## config.mk

```make
export PLATFORM = asap7
export DESIGN_NAME = multicycle_ctrl
export DESIGN_NICKNAME = d
export VERILOG_FILES = /design/src/rtl/multicycle_ctrl.sv
export SDC_FILE = /design/constraint.sdc
export NUM_CORES = 1
export LEC_CHECK = 0
export ABC_AREA = 1
export BUFFER_PORTS_ARGS = -buffer_cell BUFx2_ASAP7_75t_R
export CAP_MARGIN = 20
export CELL_PAD_IN_SITES_DETAIL_PLACEMENT = 1
export CELL_PAD_IN_SITES_GLOBAL_PLACEMENT = 1
export CORE_MARGIN = 1
export CORE_UTILIZATION = 30
export CORNER = BC
export DETAILED_ROUTE_END_ITERATION = 6
export PLACE_DENSITY_LB_ADDON = 0.1
export SETUP_SLACK_MARGIN = 15.0
export SLEW_MARGIN = 20
export SYNTH_ARGS = -nofsm -noshare
export SYNTH_HDL_FRONTEND = slang
export SYNTH_SLANG_ARGS = --single-unit
```

## constraint.sdc

```tcl
# times in ps, capacitances in fF
create_clock -name clk -period 540 [get_ports clk]
set_clock_uncertainty 10 [all_clocks]
set_input_delay 108 -clock clk [delete_from_list [all_inputs] [get_ports clk]]
set_output_delay 108 -clock clk [all_outputs]
set_load 1 [all_outputs]
```

## src/rtl/multicycle_ctrl.sv

```systemverilog
// Main control FSM of the multicycle 16-bit RISC: sequences IF/ID/EX/MEM/WB,
// decodes InsM/InsL/PSW into datapath controls, and keeps cycle/retire counters.
module multicycle_ctrl #(
   parameter int CNT_W    = 16,
   parameter bit AUTO_RUN = 1'b0
) (
   input  logic             clk,
   input  logic             Rst,
   input  logic             Run,
   input  logic [7:0]       InsM,
   input  logic [1:0]       InsL,
   input  logic [2:0]       PSW_NZC,
   output logic [1:0]       Jump,
   output logic             Branch,
   output logic             Buff_PC,
   output logic             WBresource,
   output logic             PCplus1orWB,
   output logic             RBresource,
   output logic             WE_RF,
   output logic             LI,
   output logic             oprandB,
   output logic             Flag,
   output logic             ALUop,
   output logic             Buff_PSW,
   output logic             Buff_OutR,
   output logic             MEMresource,
   output logic             LIorMOV,
   output logic             ALUorNot,
   output logic             Buff_MEMIns,
   output logic             WE_MEM,
   output logic             Halted,
   output logic             Illegal,
   output logic [2:0]       state_dbg,
   output logic [CNT_W-1:0] cycle_cnt,
   output logic [CNT_W-1:0] retire_cnt
);

   typedef enum logic [2:0] {
      S_IDLE = 3'd0,
      S_IF   = 3'd1,
      S_ID   = 3'd2,
      S_EX   = 3'd3,
      S_MEM  = 3'd4,
      S_WB   = 3'd5,
      S_HALT = 3'd6
   } state_e;

   localparam logic [4:0] OP_ALU  = 5'b00000;
   localparam logic [4:0] OP_MOV  = 5'b00001;
   localparam logic [4:0] OP_LI   = 5'b00010;
   localparam logic [4:0] OP_LD   = 5'b00011;
   localparam logic [4:0] OP_ST   = 5'b00100;
   localparam logic [4:0] OP_BCC  = 5'b00101;
   localparam logic [4:0] OP_JMP  = 5'b00110;
   localparam logic [4:0] OP_JAL  = 5'b00111;
   localparam logic [4:0] OP_JR   = 5'b01000;
   localparam logic [4:0] OP_HALT = 5'b11111;

   state_e           state_q, state_d;
   logic [CNT_W-1:0] cycle_cnt_q, cycle_cnt_d;
   logic [CNT_W-1:0] retire_cnt_q, retire_cnt_d;
   logic [4:0]       opcode_s;
   logic [2:0]       cond_s;
   logic             flag_n_s, flag_z_s, flag_c_s;
   logic             taken_s, known_s, uses_mem_s, active_s, retire_s;

   assign opcode_s = InsM[7:3];
   assign cond_s   = InsM[2:0];
   assign flag_n_s = PSW_NZC[2];
   assign flag_z_s = PSW_NZC[1];
   assign flag_c_s = PSW_NZC[0];

   // Opcode classification and branch condition evaluation
   always_comb begin
      uses_mem_s = 1'b0;
      known_s    = 1'b1;
      case (opcode_s)
         OP_ALU, OP_MOV, OP_LI, OP_LD, OP_ST: uses_mem_s = 1'b1;
         OP_BCC, OP_JMP, OP_JAL, OP_JR, OP_HALT: uses_mem_s = 1'b0;
         default: known_s = 1'b0;
      endcase
      case (cond_s)
         3'b000:  taken_s = flag_z_s;
         3'b001:  taken_s = ~flag_z_s;
         3'b010:  taken_s = flag_c_s;
         3'b011:  taken_s = ~flag_c_s;
         3'b100:  taken_s = flag_n_s;
         3'b101:  taken_s = ~flag_n_s;
         3'b110:  taken_s = 1'b1;
         default: taken_s = 1'b0;
      endcase
   end

   // Next-state, retirement and saturating counter updates
   always_comb begin
      state_d  = state_q;
      retire_s = 1'b0;
      active_s = (state_q == S_IF) || (state_q == S_ID) || (state_q == S_EX) ||
                 (state_q == S_MEM) || (state_q == S_WB);
      case (state_q)
         S_IDLE: if (Run || AUTO_RUN) state_d = S_IF; else state_d = S_IDLE;
         S_IF:   state_d = S_ID;
         S_ID:   state_d = S_EX;
         S_EX: begin
            if (opcode_s == OP_HALT) begin
               state_d  = S_HALT;
               retire_s = 1'b1;
            end else if (uses_mem_s) begin
               state_d = S_MEM;
            end else begin
               state_d  = S_IF;
               retire_s = 1'b1;
            end
         end
         S_MEM: begin
            if (opcode_s == OP_ST) begin
               state_d  = S_IF;
               retire_s = 1'b1;
            end else begin
               state_d = S_WB;
            end
         end
         S_WB: begin
            state_d  = S_IF;
            retire_s = 1'b1;
         end
         S_HALT:  state_d = S_HALT;
         default: state_d = S_IDLE;
      endcase
      cycle_cnt_d  = cycle_cnt_q;
      retire_cnt_d = retire_cnt_q;
      if (active_s && (cycle_cnt_q != {CNT_W{1'b1}})) cycle_cnt_d = cycle_cnt_q + {{(CNT_W-1){1'b0}}, 1'b1};
      else cycle_cnt_d = cycle_cnt_q;
      if (retire_s && (retire_cnt_q != {CNT_W{1'b1}})) retire_cnt_d = retire_cnt_q + {{(CNT_W-1){1'b0}}, 1'b1};
      else retire_cnt_d = retire_cnt_q;
   end

   // State and counter registers with synchronous reset
   always_ff @(posedge clk) begin
      if (Rst) begin
         state_q      <= S_IDLE;
         cycle_cnt_q  <= {CNT_W{1'b0}};
         retire_cnt_q <= {CNT_W{1'b0}};
      end else begin
         state_q      <= state_d;
         cycle_cnt_q  <= cycle_cnt_d;
         retire_cnt_q <= retire_cnt_d;
      end
   end

   // Datapath controls; Rst forces everything low so an in-flight write is dropped
   always_comb begin
      Jump        = 2'b00;
      Branch      = 1'b0;
      Buff_PC     = 1'b0;
      WBresource  = 1'b0;
      PCplus1orWB = 1'b0;
      RBresource  = 1'b0;
      WE_RF       = 1'b0;
      LI          = 1'b0;
      oprandB     = 1'b0;
      Flag        = 1'b0;
      ALUop       = 1'b0;
      Buff_PSW    = 1'b0;
      Buff_OutR   = 1'b0;
      MEMresource = 1'b0;
      LIorMOV     = 1'b0;
      ALUorNot    = 1'b0;
      Buff_MEMIns = 1'b0;
      WE_MEM      = 1'b0;
      Illegal     = 1'b0;
      if (Rst) begin
         Jump = 2'b00;
      end else begin
         case (state_q)
            S_IF: begin
               PCplus1orWB = 1'b1;
               Buff_MEMIns = 1'b1;
               Buff_PC     = 1'b1;
            end
            S_ID: PCplus1orWB = 1'b1;
            S_EX: begin
               PCplus1orWB = 1'b1;
               case (opcode_s)
                  OP_ALU: begin
                     Buff_PSW = 1'b1;
                     Flag     = InsL[1];
                     ALUop    = InsL[0];
                  end
                  OP_MOV: Buff_OutR = 1'b1;
                  OP_LI:  LI = 1'b1;
                  OP_LD:  oprandB = 1'b1;
                  OP_ST: begin
                     oprandB    = 1'b1;
                     RBresource = 1'b1;
                  end
                  OP_BCC: begin
                     Branch  = taken_s;
                     Buff_PC = taken_s;
                  end
                  OP_JMP: begin
                     Jump    = 2'b01;
                     Buff_PC = 1'b1;
                  end
                  OP_JAL: begin
                     Jump        = 2'b10;
                     Buff_PC     = 1'b1;
                     PCplus1orWB = 1'b0;
                     WE_RF       = 1'b1;
                  end
                  OP_JR: begin
                     Jump    = 2'b11;
                     Buff_PC = 1'b1;
                  end
                  OP_HALT: Illegal = 1'b0;
                  default: Illegal = 1'b1;
               endcase
            end
            S_MEM: begin
               PCplus1orWB = 1'b1;
               case (opcode_s)
                  OP_MOV: begin
                     ALUorNot = 1'b1;
                     LIorMOV  = 1'b1;
                  end
                  OP_LI:  ALUorNot = 1'b1;
                  OP_LD:  MEMresource = 1'b1;
                  OP_ST: begin
                     MEMresource = 1'b1;
                     WE_MEM      = 1'b1;
                  end
                  default: ALUorNot = 1'b0;
               endcase
            end
            S_WB: begin
               PCplus1orWB = 1'b1;
               WE_RF       = 1'b1;
               WBresource  = (opcode_s == OP_LD);
            end
            default: Jump = 2'b00;
         endcase
      end
   end

   assign Halted     = (state_q == S_HALT);
   assign state_dbg  = state_q;
   assign cycle_cnt  = cycle_cnt_q;
   assign retire_cnt = retire_cnt_q;

endmodule

```

==> reports/results.txt, run 1 <==
H-Tree Depth: 2
routed vias: 2952
wire per inst: 1.70 um
CP startpoint kind: input pin
Synth Net Count: 372
Nets: 442
pin count of the biggest net entering global routing: 19
crit path DAT: 290 ps
area share of the largest cell type after synthesis: 24.7%
Main synth FF type: DFFHQNx1
final hold viol count: 0
Peak VDD IR: 2.20 mV
total global routing overflow: 0
Commonest cells post-synth: NAND2x1 (54), INVx1 (53), NOR2x1 (47), DFFHQNx1 (35), AOI21x1 (32)
Post CTS Setup Buffer Count: 0
unrepaired setup endpoints after global routing: false
period utilisation layout: 75.5%
Pleak: 0.0304 uW
hpwl dp: 715 um
cells after synthesis: 356
die height: 13.7 um
CTS tree: done
number of global-route vias before repair: 3069
routed wire length: 872 um
ratio of cells with drive above 1 in the final layout: 33.3%
Placeable Area: 135 um^2
first-pass GRT wire length: 1450 um
area leader, netlist: DFFHQNx1
Pwr Density: 5490 nW/um^2
status: completed
Post-DRT Antenna Nets: 0
Total Routing Usage GR: 5.86%
count of cell types in the netlist: 32
register area: 10.2 um^2
Worst path max stage delay: 70 ps
Synth warnings: 1
Clock Root Buffer: BUFx4
clk buf depth: 2
Worst-path clk slew: 17 ps
Setup TNS: 0 ps
Worst path most repeated cell: BUFx2
CTS Sinks: 35
diodes inserted: 0
Max Cap Viol: 0
Setup WS post-layout: 132 ps
R2R depth: 9
Mapped Area: 41.3 um^2
Die ar.: 189 um^2
initial core utilization: 30.5%
vias per inst: 5.75
final slew viol count: 0
I/O pin count: 72
endpoints failing setup: 0
Placer Congestion: 0.499
worst endpoint required time: 422 ps
slowest stage cell on the critical path: INVx1
Iter 0 DRT Violations: 38
DP Worst Slack: 131 ps
CTS buffer count: 5
Area growth syn-to-layout: 20.5%
Tmin final: 408 ps
Max Fclk: 2.45 GHz
flops & latches, synth: 35
async set-or-reset flop fraction in the synthesized netlist: 0%
count leader, synth: NAND2x1
Setup crit end kind: primary output
detailed-router iteration count before antenna repair: 3
hold depth: 1
Rel. slew slack: 62.7%
Die Wd: 13.7 um
CTS Hold Bufs: 0
synth top area cells: DFFHQNx1 (25%), NAND2x1 (11%), NOR2x1 (10%)
Fill cells: 900
mean area per synthesized cell: 0.116 um^2
DRC Markers: 0
Crit Path Category: input pin to primary output
worst-skew pair later-pin latency: 43 ps
critical-path cell list: BUFx2 > INVx1 > AND3x1 > AO32x1 > BUFx2
area of the multi-input gates: 27.2 um^2
I/O Buffers: 71
CTS resizes: 0
Least-Margin Pin Slew: 119 ps
critical path peak fanout: 18
hold crit path type: flip-flop to flip-flop
Std-Cell Rows: 43
post-synthesis sequential area ratio: 24.7%
## placed cells by master, fill, tap and decap left out
master,synthesis,routed
AND2x2,13,13
AND3x1,17,17
AND3x2,1,1
AND4x1,1,1
AND5x1,1,1
AO21x1,9,9
AO32x1,1,1
AOI21x1,32,32
BUFx12,0,1
BUFx2,5,71
BUFx24,0,2
BUFx3,0,1
BUFx4,0,5
BUFx6f,4,1
DFFHQNx1,35,35
INVx1,53,53
INVx2,5,5
INVx3,1,1
INVx4,1,1
INVx5,1,1
NAND2x1,54,54
NAND2x2,3,3
NAND3x1,8,8
NAND3x2,3,3
NOR2x1,47,47
NOR2x2,14,14
NOR3x1,6,6
NOR3x2,1,1
OA211x2,2,2
OA21x2,3,3
OAI21x1,19,19
OAI22x1,1,1
OR2x2,3,3
OR3x1,1,1
XOR2x2,10,10
## through the flow
step | cell area [um^2] | util (%) | hold slack, ps | power (uW) | std cells
after global routing | 49.8 | 36.8 | 28.4 | 281 | 513
after detailed placement | 48.2 | 35.6 | 26.7 | 155 | 505
after global placement | 48.0 | 35.5 | 26.2 | 155 | 504
after floorplan | 41.3 | - | 25.4 | 146 | 356
after CTS | 49.8 | 36.8 | 27.0 | 276 | 513
final | 49.8 | 36.8 | 26.8 | 273 | 513
## registers in the layout, summed over array words and instances, names as in the netlist
register    cells
retire_cnt     16
cycle_cnt      16
state_dbg       3
## per-layer routing
layer  vias up  global-route usage [%]  part of all wire [%]  wire, um
M7           -                       0                     0         0
M5           0                    2.19                   4.9        43
M2        1551                    12.8                    42       369
M3          95                    11.7                    49       424
M1        1246                       -                     -         -
M4          60                    1.87                   4.0        35
M6           0                       0                     0         0
## cell type report
type / instances / share of cell area [%]
multi-input cells: 250 / 54.6
flip-flops and latches: 35 / 20.5
repair buffers: 73 / 10.9
inverters: 61 / 5.77
well taps: 86 / 5.04
clock buffers: 8 / 3.25
## path summary, 6_finish.rpt
check / from / slack (ps) / to
max: Rst / 132 / Jump[0]
min: cycle_cnt[15]$_SDFFE_PP0P_ / 27 / cycle_cnt[15]$_SDFFE_PP0P_
max reg2reg: state_dbg[2]$_SDFF_PP0_ / 291 / retire_cnt[3]$_SDFFE_PP0P_
min reg2reg: cycle_cnt[15]$_SDFFE_PP0P_ / 27 / cycle_cnt[15]$_SDFFE_PP0P_
## report_power, final
part	internal [uW]	switching (uW)
Sequential	101	4.32
Combinational	16.4	29.4
Clock	83.7	38.7
Total	201	72.4
## critical path: cells and delay by family
family          cells  cell delay [ps]
compound gates      1               20
buf+inv             3              118
simple gates        1               34
## kinds of logic after synthesis
| family | Yosys count | synth area share, % |
|---|---|---|
| simple gates | 173 | 43.6 |
| buf+inv | 71 | 9.53 |
| flops | 35 | 24.7 |
| compound gates | 67 | 18.2 |
| xor+xnor | 10 | 3.88 |
(Power assumes the default switching activity.)
==> run 2: changes to the inputs <==
==> constraint.sdc (replaced) <==
# times in ps, capacitances in fF
create_clock -name clk -period 362 [get_ports clk]
set_clock_uncertainty 10 [all_clocks]
set_input_delay 72.4 -clock clk [delete_from_list [all_inputs] [get_ports clk]]
set_output_delay 72.4 -clock clk [all_outputs]
set_load 1 [all_outputs]
==> run 2 against run 1 <==
  * Combinational power rose by 53%
  * Sequential share of layout area rose by 0.25 points
  * Setup slack lost 95 ps
  * Register-to-register slack lost 160 ps
  * Critical endpoint is now Buff_PC
  * Highest routed layer unchanged
==> reports/results.txt, run 2 (same netlist as run 1, synthesis figures left out) <==
status: completed
routed wire length: 888 um
detailed-router iteration count before antenna repair: 3
delay-heaviest family, CP: simple AND/OR/NAND/NOR gates
I/O pin count: 72
Total Routing Usage GR: 6.05%
H-Tree Depth: 2
worst endpoint required time: 280 ps
Tmin final: 325 ps
Cells after DPL: 507
area post-placement: 48.4 um^2
CP startpoint kind: flip-flop
worst-skew pair later-pin latency: 42 ps
I/O Buffers: 71
WL M2: 377 um
Post-DRT Antenna Nets: 0
Setup TNS: 0 ps
Area growth syn-to-layout: 19.4%
Setup crit end kind: primary output
final slew viol count: 0
critical path startpoint: state_dbg[1]$_SDFF_PP0_
CP bufs+invs: 2
routed vias: 2932
Worst path max stage delay: 58 ps
total global routing overflow: 0
CTS buffer count: 5
Fill cells: 883
Iter 0 DRT Violations: 40
Pwr Density: 6810 nW/um^2
Worst path most repeated cell: NOR2x1
vias per inst: 5.69
FF-to-FF End: retire_cnt[3]$_SDFFE_PP0P_
endpoints failing setup: 0
CTS Hold Bufs: 0
Worst Setup EP: Buff_PC
Layout Cells excl Fill: 515
critical-path cell list: NOR2x1 > NAND2x1 > NOR2x1 > INVx1 > NOR2x1 > NAND3x1 > NOR2x1 > OR2x2 > BUFx2
setup slack, reg-to-reg: 127 ps
final hold slack: 27.0 ps
Std-Cell Rows: 43
Logic pwr share: 20.9%
switch share: 30.3%
Nets: 444
Placeable Area: 135 um^2
hold crit path type: flip-flop to flip-flop
Max Cap Viol: 0
ratio of cells with drive above 1 in the final layout: 34.0%
reg2reg start: retire_cnt[0]$_SDFFE_PP0P_
Design Area, Final: 49.3 um^2
Max Fclk: 3.08 GHz
commonest non-fill, non-tap cell in the layout: BUFx2
Clock Root Buffer: BUFx4
hpwl dp: 728 um
R2R depth: 9
Die ar.: 189 um^2
Finished Core Util: 36.4%
Clock power frac: 32.8%
Placer Congestion: 0.503
Peak VDD IR: 2.21 mV
Least-Margin Pin Slew: 93.6 ps
critical path peak fanout: 10
DR WL M4: 40 um
final hold viol count: 0
P_sw: 102 uW
clk buf depth: 2
Rel. slew slack: 70.8%
unrepaired setup endpoints after global routing: false
initial core utilization: 30.5%
P_int: 234 uW
Die Wd: 13.7 um
die height: 13.7 um
register share of total power: 46.3%
M3 wire length: 415 um
wire per inst: 1.72 um
commonest non-fill, non-tap cells in the layout: BUFx2 (73), NAND2x1 (54), INVx1 (53), NOR2x1 (47), DFFHQNx1 (33)
CTS Sinks: 35
Stages on worst setup path: 9
CTS tree: done
period utilisation layout: 89.7%
first-pass GRT wire length: 1480 um
diodes inserted: 0
Pleak: 0.0299 uW
slowest stage cell on the critical path: DFFHQNx2
Crit Path Category: flip-flop to primary output
crit path DAT: 242 ps
Worst-path clk slew: 17 ps
pin count of the biggest net entering global routing: 17
DRC Markers: 0
number of global-route vias before repair: 3045
run 2: cell count changes in the layout (fill, tap and decap cells not counted):
cell      previous run  this run
BUFx10               0         1
DFFHQNx1            35        33
BUFx6f               1         0
DFFHQNx2             0         2
BUFx2               71        73
BUFx24               2         0
BUFx3                1         3
run 2: routing by layer:
layer / share of wire [%] / global-route usage (%)
M2: 42 / 12.9
M3: 47 / 11.7
M4: 4.5 / 1.98
M5: 6.1 / 2.98
M6: 0 / 0
M7: 0 / 0
run 2: what timing repair did:
| action | in CTS | in global routing |
|---|---|---|
| setup buffers | 0 | 0 |
| setup endpoints to repair | 0 | 1 |
| resized for setup | 0 | 2 |
run 2: how the worst min path moves through the flow:
stage	startpoint	slack (ps)	endpoint	cells after the start
floorplan	cycle_cnt[15]$_SDFFE_PP0P_	25	cycle_cnt[15]$_SDFFE_PP0P_	1
global placement	cycle_cnt[15]$_SDFFE_PP0P_	26	cycle_cnt[15]$_SDFFE_PP0P_	1
detailed placement	cycle_cnt[15]$_SDFFE_PP0P_	27	cycle_cnt[15]$_SDFFE_PP0P_	1
CTS	cycle_cnt[15]$_SDFFE_PP0P_	27	cycle_cnt[15]$_SDFFE_PP0P_	1
global route	cycle_cnt[15]$_SDFFE_PP0P_	29	cycle_cnt[15]$_SDFFE_PP0P_	1
finish	cycle_cnt[15]$_SDFFE_PP0P_	27	cycle_cnt[15]$_SDFFE_PP0P_	1
run 2: area by class of cell:
| class | instances | area, um^2 | share of cell area [%] |
|---|---|---|---|
| repair buffers | 75 | 5.64 | 11.4 |
| multi-input cells | 250 | 27.2 | 55.1 |
| inverters | 61 | 2.87 | 5.82 |
| clock buffers | 8 | 0.889 | 1.80 |
| flip-flops and latches | 35 | 10.2 | 20.8 |
| well taps | 86 | 2.51 | 5.09 |
run 2: per-stage QoR:
stage                     total power [uW]  setup slack, ps
after detailed placement               232             75.5
final                                  336             37.4
after global routing                   349             24.4
after CTS                              341             24.8
after global placement                 231             76.4
after floorplan                        217             93.3
run 2: power groups by stage:
| stage | Clock (uW) | Sequential (uW) | Combinational [uW] |
|---|---|---|---|
| 3_5_place_dp | 0 | 161 | 71.6 |
| 6_report | 110 | 155 | 70.2 |
| 5_1_grt | 119 | 155 | 74.9 |
| 4_1_cts | 115 | 155 | 71.7 |
| 3_3_place_gp | 0 | 160 | 70.9 |
| 2_1_floorplan | 0 | 159 | 58.4 |
